### config.mk
export PLATFORM = asap7
export DESIGN_NAME = fft_bfly_r2_pipe
export DESIGN_NICKNAME = d
export VERILOG_FILES = /design/src/rtl/fft_pkg.sv /design/src/rtl/fft_twiddle_rom.sv /design/src/rtl/fft_bfly_r2_pipe.sv
export SDC_FILE = /design/constraint.sdc
export NUM_CORES = 1
export LEC_CHECK = 0
export ABC_AREA = 1
export BUFFER_PORTS_ARGS = -buffer_cell BUFx4_ASAP7_75t_R
export CAP_MARGIN = 20
export CELL_PAD_IN_SITES_DETAIL_PLACEMENT = 1
export CELL_PAD_IN_SITES_GLOBAL_PLACEMENT = 2
export CORE_AREA = 1.5 1.5 26 26.1
export CORNER = BC
export DETAILED_ROUTE_END_ITERATION = 8
export DIE_AREA = 0 0 27.5 27.6
export GPL_TIMING_DRIVEN = 0
export PLACE_DENSITY = 0.95
export SLEW_MARGIN = 20
export SYNTH_ARGS = -nofsm -noshare
export SYNTH_HDL_FRONTEND = slang
export SYNTH_SLANG_ARGS = --single-unit
### constraint.sdc
# times in ps, capacitances in fF
create_clock -name clock_c -period 1010 [get_ports clock_c]
set_input_delay 101 -clock clock_c [delete_from_list [all_inputs] [get_ports clock_c]]
set_output_delay 101 -clock clock_c [all_outputs]
set_load 1 [all_outputs]
### src/rtl/fft_pkg.sv
// Shared arithmetic helpers and twiddle generation for the streaming FFT.
// Kept width-agnostic so every stage can reuse them with its own parameters.
package fft_pkg;

  typedef struct packed {
    int re;
    int im;
  } cplx_int_t;

  function automatic int sat_to(input int v, input int w);
    int mx;
    int mn;
    mx = (1 <<< (w - 1)) - 1;
    mn = -mx - 1;
    if (v > mx) return mx;
    if (v < mn) return mn;
    return v;
  endfunction

  function automatic int rshift_rnd(
    input int v,
    input int sh,
    input bit rnd
  );
    int bias;
    bias = rnd ? (1 <<< (sh - 1)) : 0;
    return (v + bias) >>> sh;
  endfunction

  // {re, im} as two 32-bit fields, each clipped to the twiddle range
  function automatic logic [63:0] twiddle_entry(
    input int k,
    input int n,
    input int tw_w
  );
    real pi_v;
    real ang;
    real sc;
    int  c;
    int  s;
    int  mx;
    int  mn;
    pi_v = 3.14159265358979323846;
    ang  = 2.0 * pi_v * real'(k) / real'(n);
    sc   = real'(1 <<< (tw_w - 1));
    c    = int'(sc * $cos(ang));
    s    = int'(-sc * $sin(ang));
    mx   = (1 <<< (tw_w - 1)) - 1;
    mn   = -mx - 1;
    if (c > mx) c = mx;
    if (c < mn) c = mn;
    if (s > mx) s = mx;
    if (s < mn) s = mn;
    return {c, s};
  endfunction

endpackage

### src/rtl/fft_twiddle_rom.sv
// Registered twiddle ROM: W^k = exp(-j*2*pi*k/N), filled at elaboration.
// Read advances only with the pipeline enable so it stays aligned with S1.
module fft_twiddle_rom
  import fft_pkg::*;
#(
  parameter int TW_W      = 8,
  parameter int TW_ADDR_W = 3
) (
  input  logic                   clock_c,
  input  logic                   reset_n,
  input  logic                   en,
  input  logic [TW_ADDR_W-1:0]   addr,
  output logic signed [TW_W-1:0] w_re,
  output logic signed [TW_W-1:0] w_im
);

  localparam int DEPTH = 1 << TW_ADDR_W;
  localparam int N     = 2 * DEPTH;

  logic signed [TW_W-1:0] tbl_re [DEPTH];
  logic signed [TW_W-1:0] tbl_im [DEPTH];

  for (genvar k = 0; k < DEPTH; k++) begin : g_tbl
    localparam logic [63:0] ENT = twiddle_entry(k, N, TW_W);
    assign tbl_re[k] = TW_W'(ENT[63:32]);
    assign tbl_im[k] = TW_W'(ENT[31:0]);
  end

  always_ff @(posedge clock_c or negedge reset_n) begin
    if (!reset_n) begin
      w_re <= '0;
      w_im <= '0;
    end else if (en) begin
      w_re <= tbl_re[addr];
      w_im <= tbl_im[addr];
    end
  end

endmodule

### src/rtl/fft_bfly_r2_pipe.sv
// Four-stage radix-2 DIT butterfly: X = A + B*W^k, Y = A - B*W^k.
// Per-beat inverse/scale modes, saturating arithmetic, sticky overflow.
module fft_bfly_r2_pipe
  import fft_pkg::*;
#(
  parameter int DATA_W    = 8,
  parameter int TW_W      = 8,
  parameter int TW_ADDR_W = 3,
  parameter int ROUND     = 1
) (
  input  logic                  clock_c,
  input  logic                  reset_n,
  input  logic                  in_valid,
  output logic                  in_ready,
  input  logic [2*DATA_W-1:0]   in_a,
  input  logic [2*DATA_W-1:0]   in_b,
  input  logic [TW_ADDR_W-1:0]  in_tw_idx,
  input  logic                  in_inv,
  input  logic                  in_scale,
  output logic                  out_valid,
  input  logic                  out_ready,
  output logic [2*DATA_W-1:0]   out_x,
  output logic [2*DATA_W-1:0]   out_y,
  output logic                  ovf,
  input  logic                  ovf_clr
);

  localparam int T_W = DATA_W + 1;
  localparam bit RND = (ROUND != 0);

  typedef struct packed {
    logic signed [DATA_W-1:0] re;
    logic signed [DATA_W-1:0] im;
  } cplx_t;

  typedef struct packed {
    logic  v;
    cplx_t a;
    cplx_t b;
    logic  inv;
    logic  scale;
  } s1_t;

  typedef struct packed {
    logic                     v;
    cplx_t                    a;
    logic signed [DATA_W-1:0] rr;
    logic signed [DATA_W-1:0] ii;
    logic signed [DATA_W-1:0] ri;
    logic signed [DATA_W-1:0] ir;
    logic                     scale;
  } s2_t;

  typedef struct packed {
    logic                  v;
    cplx_t                 a;
    logic signed [T_W-1:0] tre;
    logic signed [T_W-1:0] tim;
    logic                  scale;
  } s3_t;

  logic en;
  s1_t  s1_q;
  s2_t  s2_q;
  s2_t  s2_d;
  s3_t  s3_q;
  s3_t  s3_d;
  cplx_t x_d;
  cplx_t y_d;
  logic s2_clamp;
  logic s4_clamp;
  logic ovf_set;

  logic signed [TW_W-1:0] w_re;
  logic signed [TW_W-1:0] w_im;

  int wi_eff;
  int rr_f, ii_f, ri_f, ir_f;
  int rr_s, ii_s, ri_s, ir_s;
  int xr_f, xi_f, yr_f, yi_f;
  int xr_s, xi_s, yr_s, yi_s;
  int tre_f, tim_f;

  assign en       = !out_valid || out_ready;
  assign in_ready = en;

  fft_twiddle_rom #(
    .TW_W      (TW_W),
    .TW_ADDR_W (TW_ADDR_W)
  ) u_rom (
    .clock_c (clock_c),
    .reset_n (reset_n),
    .en      (en),
    .addr    (in_tw_idx),
    .w_re    (w_re),
    .w_im    (w_im)
  );

  // conj(W) for inverse beats; -(-2^(TW_W-1)) clips to the max
  always_comb begin
    wi_eff = int'(w_im);
    if (s1_q.inv) wi_eff = sat_to(-wi_eff, TW_W);
    rr_f = rshift_rnd(int'(s1_q.b.re) * int'(w_re), TW_W - 1, RND);
    ii_f = rshift_rnd(int'(s1_q.b.im) * wi_eff, TW_W - 1, RND);
    ri_f = rshift_rnd(int'(s1_q.b.re) * wi_eff, TW_W - 1, RND);
    ir_f = rshift_rnd(int'(s1_q.b.im) * int'(w_re), TW_W - 1, RND);
    rr_s = sat_to(rr_f, DATA_W);
    ii_s = sat_to(ii_f, DATA_W);
    ri_s = sat_to(ri_f, DATA_W);
    ir_s = sat_to(ir_f, DATA_W);
    s2_clamp = (rr_s != rr_f) || (ii_s != ii_f) ||
               (ri_s != ri_f) || (ir_s != ir_f);
    s2_d.v     = s1_q.v;
    s2_d.a     = s1_q.a;
    s2_d.rr    = DATA_W'(rr_s);
    s2_d.ii    = DATA_W'(ii_s);
    s2_d.ri    = DATA_W'(ri_s);
    s2_d.ir    = DATA_W'(ir_s);
    s2_d.scale = s1_q.scale;
  end

  always_comb begin
    tre_f      = int'(s2_q.rr) - int'(s2_q.ii);
    tim_f      = int'(s2_q.ri) + int'(s2_q.ir);
    s3_d.v     = s2_q.v;
    s3_d.a     = s2_q.a;
    s3_d.tre   = T_W'(tre_f);
    s3_d.tim   = T_W'(tim_f);
    s3_d.scale = s2_q.scale;
  end

  always_comb begin
    xr_f = int'(s3_q.a.re) + int'(s3_q.tre);
    xi_f = int'(s3_q.a.im) + int'(s3_q.tim);
    yr_f = int'(s3_q.a.re) - int'(s3_q.tre);
    yi_f = int'(s3_q.a.im) - int'(s3_q.tim);
    if (s3_q.scale) begin
      xr_f = rshift_rnd(xr_f, 1, 1'b1);
      xi_f = rshift_rnd(xi_f, 1, 1'b1);
      yr_f = rshift_rnd(yr_f, 1, 1'b1);
      yi_f = rshift_rnd(yi_f, 1, 1'b1);
    end
    xr_s = sat_to(xr_f, DATA_W);
    xi_s = sat_to(xi_f, DATA_W);
    yr_s = sat_to(yr_f, DATA_W);
    yi_s = sat_to(yi_f, DATA_W);
    s4_clamp = (xr_s != xr_f) || (xi_s != xi_f) ||
               (yr_s != yr_f) || (yi_s != yi_f);
    x_d.re = DATA_W'(xr_s);
    x_d.im = DATA_W'(xi_s);
    y_d.re = DATA_W'(yr_s);
    y_d.im = DATA_W'(yi_s);
  end

  always_ff @(posedge clock_c or negedge reset_n) begin
    if (!reset_n) begin
      s1_q      <= '0;
      s2_q      <= '0;
      s3_q      <= '0;
      out_valid <= 1'b0;
      out_x     <= '0;
      out_y     <= '0;
    end else if (en) begin
      s1_q.v     <= in_valid;
      s1_q.a     <= in_a;
      s1_q.b     <= in_b;
      s1_q.inv   <= in_inv;
      s1_q.scale <= in_scale;
      s2_q       <= s2_d;
      s3_q       <= s3_d;
      out_valid  <= s3_q.v;
      out_x      <= x_d;
      out_y      <= y_d;
    end
  end

  assign ovf_set = en && ((s1_q.v && s2_clamp) ||
                          (s3_q.v && s4_clamp));

  // a new clamp outranks a clear arriving on the same edge
  always_ff @(posedge clock_c or negedge reset_n) begin
    if (!reset_n) begin
      ovf <= 1'b0;
    end else if (ovf_set) begin
      ovf <= 1'b1;
    end else if (ovf_clr) begin
      ovf <= 1'b0;
    end
  end

endmodule
==> results.md, run 1 <==
- WL final: 6250 um
- Initial drt markers: 383
- Commonest cells in the synthesized netlist: 414 x INVx1, 308 x NOR2x1, 213 x FAx1
- M4 wire length: 515 um
- Via density: 7.058
- Post-Syn Area: 265.7 sq um
- Clk sinks: 168
- Share of the synthesized area in the top cell type: 23.97%
- Crit path max fanout: 10
- Area Overhead vs Synth: 10.89%
- Via count: 18350
- Maximum clock rate: 1389 MHz
- Initial DRT Pass Iterations: 4
- Ys flop type: DFFASRHQNx1
- CP max stage cell: DFFASRHQNx1
- Clock skew: 8.943 ps
- Final Hold Fails: 0
- Vias in the first global route: 18200
- Netlist cell types: 41
- Fin. max-slew vios: 0
- RSZ-0062 raised after global routing: no
- WL M2: 2210 um
- Reg clk slew, reported paths: 12 ps
- Worst Hold Class: input port to asynchronous set/reset pin
- Ranking of synthesized cells by area: DFFASRHQNx1 24%, FAx1 16%, NOR2x1 10%, XOR2x2 7.8%, INVx1 6.8%
- R2r startpoint: u_rom.w_im[3]
- Die width: 27.50 um
- Gr ovfl total: 0
- Max Root-Sink Buffers: 2
- Mean post-synth cell area: 0.1239 sq um
- # DRC: 0
- Per-cell routed wire length: 2.404 um
- Largest net degree at the start of global routing: 62
- Status: finished, final reports clean
- CP Data Required Time: 1053 ps
- Tcrit/Tclk final: 71.28%
- Starting Density: 44.70%
- Max-Cap Viols: 0
- Core area: 594.4 sq um
- GRT Overall Usage: 10.19%
- Crit path max-delay family: compound AO/OA/AOI/OAI gates
- Setup TNS: 0 ps
- CP Capture Type: flop
- Chip height: 27.60 um
- Slew margin rel.: 50.11%
- Most area-hungry cell type in the Yosys netlist: DFFASRHQNx1
- Seq cells post-synth: 168
- Final number of setup-violating endpoints: 0
- Hold Buf Count CTS: 0
- CTS tree: done
- Asr flop ratio synth: 100.0%
- Gpl congestion: 0.5941
- N_diodes: 0
- Worst path bufs/invs: 5
- R2r worst-path depth: 29
- Setup crit start kind: flop
- Top-count cell post-synth: INVx1
- Worst slew pin tran: 159.6 ps
- # Post-CTS Setup Buffers: 0
- Final nets: 2663
- Share of cells above drive strength 1: 24.21%
- Crit-path max cell delay: 62 ps
- DR WL M3: 3430 um
- Critical path arrival: 763 ps
- H-Tree Depth: 4
- Worst skew pair latency: 64 ps
- Ys Warns: 1
- First-pass GRT wire length: 9869 um
- R2r endpoint: ovf
- FP Rows: 90
- Post-cts gate resize count: 0
- Boundary Pins: 77
- IO buf count: 75
- Num CTS Buffers: 17
- Most used cell, CP: FAx1
- Critical Setup Path Class: flop to flop
- DIE AREA: 759.0 sq um
- Dpl hpwl: 5217 um
- Root Driver: BUFx8
- Sequential fraction of the synthesis area: 23.97%
- Final period demand of the worst path: 719.9 ps
- Reg2Reg Setup Slack: 290 ps
- Syn Inst Count: 2145
- Antenna-violating nets left: 0
## worst max path at each step
stage                        startpoint  end  cells past startpoint
final                     u_rom.w_im[3]  ovf                     29
after global routing      u_rom.w_im[3]  ovf                     29
after CTS                 u_rom.w_im[3]  ovf                     29
after detailed placement  u_rom.w_im[3]  ovf                     29
after global placement    u_rom.w_im[3]  ovf                     29
after floorplan           u_rom.w_im[3]  ovf                     29
## worst reg2reg max path, delay by kind of cell, from the launching register on
kind                     cells  stage delay [ps]
adder cells (fa/ha/maj)      5              184
buffers and inverters        5               90
flip-flops                   1               62
XOR/XNOR                     1               25
AND/OR/NAND/NOR              7              157
AO/OA/AOI/OAI               11              187
## cell usage in the layout, fill, tap and decap left out, types with 2 or more instances in the layout
cell type,n
INVx1,414
OA22x2,8
NAND3x1,8
AOI22x1,53
OR5x1,3
INVx5,5
OA21x2,32
AOI21x1,41
CKINVDCx5p33,2
OR2x2,13
MAJx2,10
TIEHIx1,168
OAI22x1,5
BUFx2,81
CKINVDCx6p67,3
AND2x4,3
AO22x1,16
OR3x1,2
INVx2,4
OAI21x1,69
FAx1,213
BUFx3,6
XNOR2x2,34
AO21x1,181
AO32x1,23
XOR2x2,129
BUFx4,74
AND4x1,2
NOR2x1,308
BUFx6f,3
NAND2x1,116
AND2x2,143
OR4x1,4
AO221x1,3
DFFASRHQNx1,168
NAND2x2,8
NOR2x2,2
AND3x1,32
INVx4,2
BUFx16f,18
## metal layers
layer | vias to the layer above | part of all wire (%) | track usage (%)
M1 | 6520 | - | -
M2 | 10900 | 35 | 22.35
M3 | 858 | 55 | 23.16
M4 | 68 | 8.2 | 1.978
M5 | 2 | 1.5 | 1.580
M6 | 0 | 0.016 | 0
M7 | - | 0 | 0
## sequential cells by signal, indices dropped and copies added, names as in the netlist
register	cells
u_rom.w_im	5
s3_q	36
s2_q	50
out_valid	1
out_y	16
u_rom.w_re	8
out_x	16
ovf	1
s1_q	35
## metrics by stage
step	cells	hold slack (ps)	util [%]	area, sq um	setup slack, ps
final	2600	37.63	49.57	294.7	290.1
after global routing	2600	37.00	49.57	294.7	266.8
after CTS	2600	37.28	49.57	294.7	297.8
after detailed placement	2569	38.35	48.21	286.6	301.2
after global placement	2567	37.86	48.10	285.9	309.3
after floorplan	2312	36.82	-	273.0	381.8
## cells by family after synthesis
group / Yosys count / synth area share (%)
and+or+nand+nor: 647 / 21.99
buffers and inverters: 508 / 9.487
other: 1 / 0.01646
AOI/OAI and AO/OA: 434 / 17.78
xor gates and xnor gates: 164 / 9.904
adders and majority gates: 223 / 16.86
DFF: 168 / 23.97
## area by class of cell
| cell class | instances | area (sq um) |
|---|---|---|
| tie cells | 168 | 7.348 |
| inverters | 418 | 18.34 |
| well taps | 180 | 5.249 |
| clock inverters | 14 | 2.770 |
| repair buffers | 77 | 8.311 |
| multi-input cells | 1468 | 176.8 |
| plain buffers | 90 | 6.867 |
| fillers | 4070 | 299.8 |
| flip-flops and latches | 168 | 63.69 |
| clock buffers | 17 | 5.307 |
Power of run 1 is left out: the tool's default activity adds up to more than one toggle a clock period on the data nets, which glitch-free logic cannot reach.
==> run 2, diff against run 1 <==
--- a/config.mk
+++ b/config.mk
@@ -10,12 +10,12 @@
 export CAP_MARGIN = 20
 export CELL_PAD_IN_SITES_DETAIL_PLACEMENT = 1
 export CELL_PAD_IN_SITES_GLOBAL_PLACEMENT = 2
-export CORE_AREA = 1.5 1.5 26 26.1
+export CORE_AREA = 1.5 1.5 26.8 27
 export CORNER = BC
 export DETAILED_ROUTE_END_ITERATION = 8
-export DIE_AREA = 0 0 27.5 27.6
+export DIE_AREA = 0 0 28.3 28.5
 export GPL_TIMING_DRIVEN = 0
-export PLACE_DENSITY = 0.95
+export PLACE_DENSITY = 0.94
 export SLEW_MARGIN = 20
 export SYNTH_ARGS = -nofsm -noshare
 export SYNTH_HDL_FRONTEND = slang
==> constraint.sdc (replaced) <==
# times in ps, capacitances in fF
create_clock -name clock_c -period 700 [get_ports clock_c]
set_input_delay 70 -clock clock_c [delete_from_list [all_inputs] [get_ports clock_c]]
set_output_delay 70 -clock clock_c [all_outputs]
set_load 1 [all_outputs]
==> run 2 against run 1 <==
Cell count grew 2.3%. Register-to-register slack got worse by 270 ps. Clock skew is 2.4 ps higher. Die area up 6.3%. Design area increased by 1.1%. Routed wire length grew 2.0%. Non-clock buffer count increased by 4. Worst setup slack got worse by 270 ps. Sequential share of layout area decreased by 0.23 points. Global-route usage shrank 0.57 points. Via count fell by 0.12%. Count of clock-buffer cells in the layout rose by 1. Critical path type unchanged. Largest cell class unchanged.
==> results.md, run 2 (same netlist as run 1, synthesis figures left out) <==
- Status: finished, final reports clean
- Worst skew pair latency: 67 ps
- Setup crit start kind: flop
- # fillers: 4311
- Share of cells above drive strength 1: 24.45%
- Antenna-violating nets left: 0
- Gr ovfl total: 0
- CTS tree: done
- Worst Hold Class: input port to asynchronous set/reset pin
- Fin. max-slew vios: 0
- Vias in the first global route: 18070
- Per-cell routed wire length: 2.395 um
- Starting Density: 41.43%
- Die width: 28.30 um
- Via density: 6.888
- Critical path arrival: 722 ps
- Slew margin rel.: 59.87%
- GRT Overall Usage: 9.626%
- Chip height: 28.50 um
- WL final: 6373 um
- Commonest cells after routing, fill and taps aside: 414 x INVx1, 307 x NOR2x1, 213 x FAx1
- CP Data Required Time: 746 ps
- Num CTS Buffers: 17
- Initial DRT Pass Iterations: 4
- Reg clk slew, reported paths: 12 ps
- CP max stage cell: DFFASRHQNx1
- Reg2Reg Setup Slack: 24 ps
- DIE AREA: 806.6 sq um
- Gpl congestion: 0.5891
- Boundary Pins: 77
- RSZ-0062 raised after global routing: no
- Hold slack: 16.59 ps
- First-pass GRT wire length: 9886 um
- Final number of setup-violating endpoints: 0
- Maximum clock rate: 1478 MHz
- Crit path max fanout: 10
- Max Root-Sink Buffers: 2
- R2r worst-path depth: 30
- Clk sinks: 168
- Leading cell type in the layout, fill and taps excluded: INVx1
- R2r endpoint: ovf
- Biggest regs: s2_q x50, s3_q x36, s1_q x35
- Most flops, register: s2_q
- Clock skew: 11.38 ps
- Via count: 18330
- IO buf count: 75
- Final design utilization: 46.44%
- Max-Cap Viols: 0
- Final Hold Fails: 0
- Worst slew pin tran: 128.4 ps
- Dpl hpwl: 5277 um
- Crit-path max cell delay: 58 ps
- Max reg flops: 50
- Area Overhead vs Synth: 12.10%
- Initial drt markers: 352
- Largest net degree at the start of global routing: 65
- # DRC: 0
- Final nets: 2667
- H-Tree Depth: 4
- R2r startpoint: u_rom.w_im[6]
- Root Driver: BUFx8
- CP Capture Type: flop
- Tcrit/Tclk final: 96.63%
- Core area: 641.4 sq um
- N_diodes: 0
- Critical Setup Path Class: flop to flop
- FP Rows: 94
- Most used cell, CP: FAx1
- Final period demand of the worst path: 676.4 ps
-- run 2: cell types whose count changed in the layout (fill, tap and decap cells not counted), sizes merged --
cell,change
CKINVDC,+3
BUF,+5
INV,-3
-- run 2: what timing repair did --
item                       CTS  global route
pin swaps                    1             4
hold buffers                 0             0
resized for setup            1             2
setup buffers                0             4
setup endpoints to repair    1             1
-- run 2: layer usage --
layer | track usage (%) | routed length (um) | vias to the layer above
M1 | - | - | 6528
M2 | 21.64 | 2268 | 10810
M3 | 21.38 | 3452 | 916
M4 | 2.129 | 570 | 81
M5 | 1.337 | 81 | 0
M6 | 0 | 0 | 0
M7 | 0 | 0 | -
-- run 2: metrics by stage --
stage / instances / TNS, ps / instance area, sq um / setup WS [ps]
final: 2661 / 0 / 297.9 / 23.57
after CTS: 2657 / 0 / 297.4 / 18.71
after floorplan: 2312 / 0 / 273.0 / 71.80
after detailed placement: 2625 / -2.492 / 288.2 / -2.492
after global routing: 2661 / 0 / 297.9 / 3.256
after global placement: 2623 / -0.2201 / 287.6 / -0.2201
-- run 2: cell type report --
type	count	area [sq um]	share of cell area, %
Clock inverter	14	3.660	1.229
Inverter	418	18.34	6.157
Sequential cell	168	63.69	21.38
Clock buffer	18	5.482	1.840
Buffer	90	6.882	2.310
Multi-Input combinational cell	1468	176.9	59.39
Tap cell	236	6.882	2.310
Tie cell	168	7.348	2.467
Timing Repair Buffer	81	8.704	2.922
-- run 2: how the worst max path moves through the flow --
stage | startpoint | to | slack [ps] | depth (start not counted)
after floorplan | u_rom.w_im[3] | ovf | 72 | 29
after global placement | u_rom.w_im[3] | ovf | -0.2 | 29
after detailed placement | u_rom.w_im[3] | ovf | -2 | 29
after CTS | u_rom.w_im[6] | ovf | 19 | 29
after global routing | s1_q[1] | ovf | 3 | 31
final | u_rom.w_im[6] | ovf | 24 | 30
-- run 2: critical path, delay by kind of cell (launching register included) --
kind                       cells  cell delay (ps)
AOI/OAI and AO/OA             11              171
adders and majority gates      5              162
and+or+nand+nor                6              103
DFF                            1               58
buffers and inverters          7              133
xor gates and xnor gates       1               25
Power of run 2 is left out for the same reason.
==> run 3, diff against run 2 <==
--- a/config.mk
+++ b/config.mk
@@ -6,7 +6,7 @@
 export NUM_CORES = 1
 export LEC_CHECK = 0
 export ABC_AREA = 1
-export BUFFER_PORTS_ARGS = -buffer_cell BUFx4_ASAP7_75t_R
+export BUFFER_PORTS_ARGS = -buffer_cell BUFx2_ASAP7_75t_R
 export CAP_MARGIN = 20
 export CELL_PAD_IN_SITES_DETAIL_PLACEMENT = 1
 export CELL_PAD_IN_SITES_GLOBAL_PLACEMENT = 2
==> run 3 against run 2 <==
Non-clock buffer count increased by 6. Sequential share of layout area increased by 0.11 points. Cell count up 0.23%. Worst hold slack worse by 2.1 ps.
==> results.md, run 3 (same netlist as run 1, synthesis figures left out) <==
- GRT Overall Usage: 9.553%
- FP Rows: 94
- Gr ovfl total: 0
- Initial DRT Pass Iterations: 4
- Largest net degree at the start of global routing: 61
- CP Data Required Time: 747 ps
- Worst slew pin tran: 148.2 ps
- DR WL M3: 3444 um
- IO buf count: 75
- Reg clk slew, reported paths: 14 ps
- Hold Buf Count CTS: 0
- # DRC: 0
- Clk sinks: 168
- Max reg flops: 50
- H-Tree Depth: 4
- Gpl congestion: 0.5907
- Status: finished, final reports clean
- Setup crit start kind: flop
- Die width: 28.30 um
- Num CTS Buffers: 17
- Multi-input gate area: 176.9 sq um
- Chip height: 28.50 um
- Core area: 641.4 sq um
- Per-cell routed wire length: 2.382 um
- Final number of setup-violating endpoints: 0
- Worst skew pair latency: 65 ps
- Max-Cap Viols: 0
- Starting Density: 41.43%
- Max Root-Sink Buffers: 2
- Share of cells above drive strength 1: 24.64%
- Critical path arrival: 728 ps
- WL final: 6353 um
- Initial drt markers: 388
- CTS tree: done
- Most flops, register: s2_q
- First-pass GRT wire length: 9810 um
- Crit-path max cell delay: 58 ps
- FF/Latch Area: 63.69 sq um
- Tcrit/Tclk final: 97.29%
- Final nets: 2673
- CP Capture Type: flop
- # fillers: 4238
- Final period demand of the worst path: 681.1 ps
- Clock skew: 6.850 ps
- Most used cell, CP: FAx1
- Boundary Pins: 77
- Dpl hpwl: 5242 um
- N_diodes: 0
- Final design utilization: 46.20%
- Vias in the first global route: 17850
- Root Driver: BUFx8
- Via count: 18480
- WL M2: 2246 um
- Hold slack: 14.50 ps
- Crit path max fanout: 10
- Worst Hold Class: input port to asynchronous set/reset pin
- Biggest regs: s2_q x50, s3_q x36, s1_q x35
- Critical Setup Path Class: flop to flop
- Commonest cells after routing, fill and taps aside: 414 x INVx1, 307 x NOR2x1, 213 x FAx1
- Antenna-violating nets left: 0
- Fin. max-slew vios: 0
- Slew margin rel.: 53.70%
- Final Hold Fails: 0
- Maximum clock rate: 1468 MHz
- CP max stage cell: DFFASRHQNx1
- Via density: 6.930
- Leading cell type in the layout, fill and taps excluded: INVx1
- M4 wire length: 593 um
- Area Overhead vs Synth: 11.52%
- DIE AREA: 806.6 sq um
[run 3: area by class of cell]
| class | count | share of cell area [%] |
|---|---|---|
| well taps | 236 | 2.322 |
| repair buffers | 88 | 2.396 |
| inverters | 418 | 6.190 |
| tie cells | 168 | 2.480 |
| clock inverters | 15 | 1.328 |
| clock buffers | 17 | 1.791 |
| plain buffers | 89 | 2.303 |
| flip-flops and latches | 168 | 21.49 |
| multi-input cells | 1468 | 59.70 |
[run 3: worst max-delay path: cells and delay by family (launching register included)]
family                   cells  cell delay [ps]
flip-flops                   1               58
XOR/XNOR                     1               25
AND/OR/NAND/NOR              8              132
buffers and inverters        6              121
adder cells (fa/ha/maj)      5              164
AO/OA/AOI/OAI               10              152
[run 3: per-layer routing]
metal,share of wire (%),up-vias,GRT usage (%)
M2,35,10940,21.30
M4,9.3,58,2.400
M3,54,936,21.22
M5,1.1,2,1.196
M6,0,0,0
M7,0,-,0
M1,-,6544,-
[run 3: worst paths after layout]
check | start | endpoint | slack (ps) | depth (start not counted)
worst max-delay path | u_rom.w_im[3] | ovf | 19 | 30
worst min-delay path | reset_n | out_x[1] | 14 | 1
worst max register to register | u_rom.w_im[3] | ovf | 19 | 30
worst min register to register | s2_q[49] | s2_q[49] | 39 | 1
max in group asynchronous | reset_n | s1_q[3] | 558 | 3
min in group clock_c | in_a[0] | s1_q[18] | 17 | 2
[run 3: per-stage QoR]
| step | TNS [ps] | instance area [sq um] | worst slack (ps) | cells |
|---|---|---|---|---|
| floorplan | 0 | 273.0 | 71.80 | 2312 |
| global placement | -1.109 | 285.4 | -1.109 | 2623 |
| detailed placement | -6.857 | 286.0 | -6.857 | 2625 |
| CTS | 0 | 295.3 | 15.98 | 2657 |
| global route | -0.4319 | 296.3 | -0.4319 | 2667 |
| finish | 0 | 296.3 | 18.94 | 2667 |
[run 3: repair_timing]
item | CTS | global route
pin swaps | 1 | 4
resized for setup | 1 | 3
setup buffers | 0 | 11
endpoints found under the setup margin | 1 | 5
hold endpoints to repair | 0 | 0
Power of run 3 is left out for the same reason.
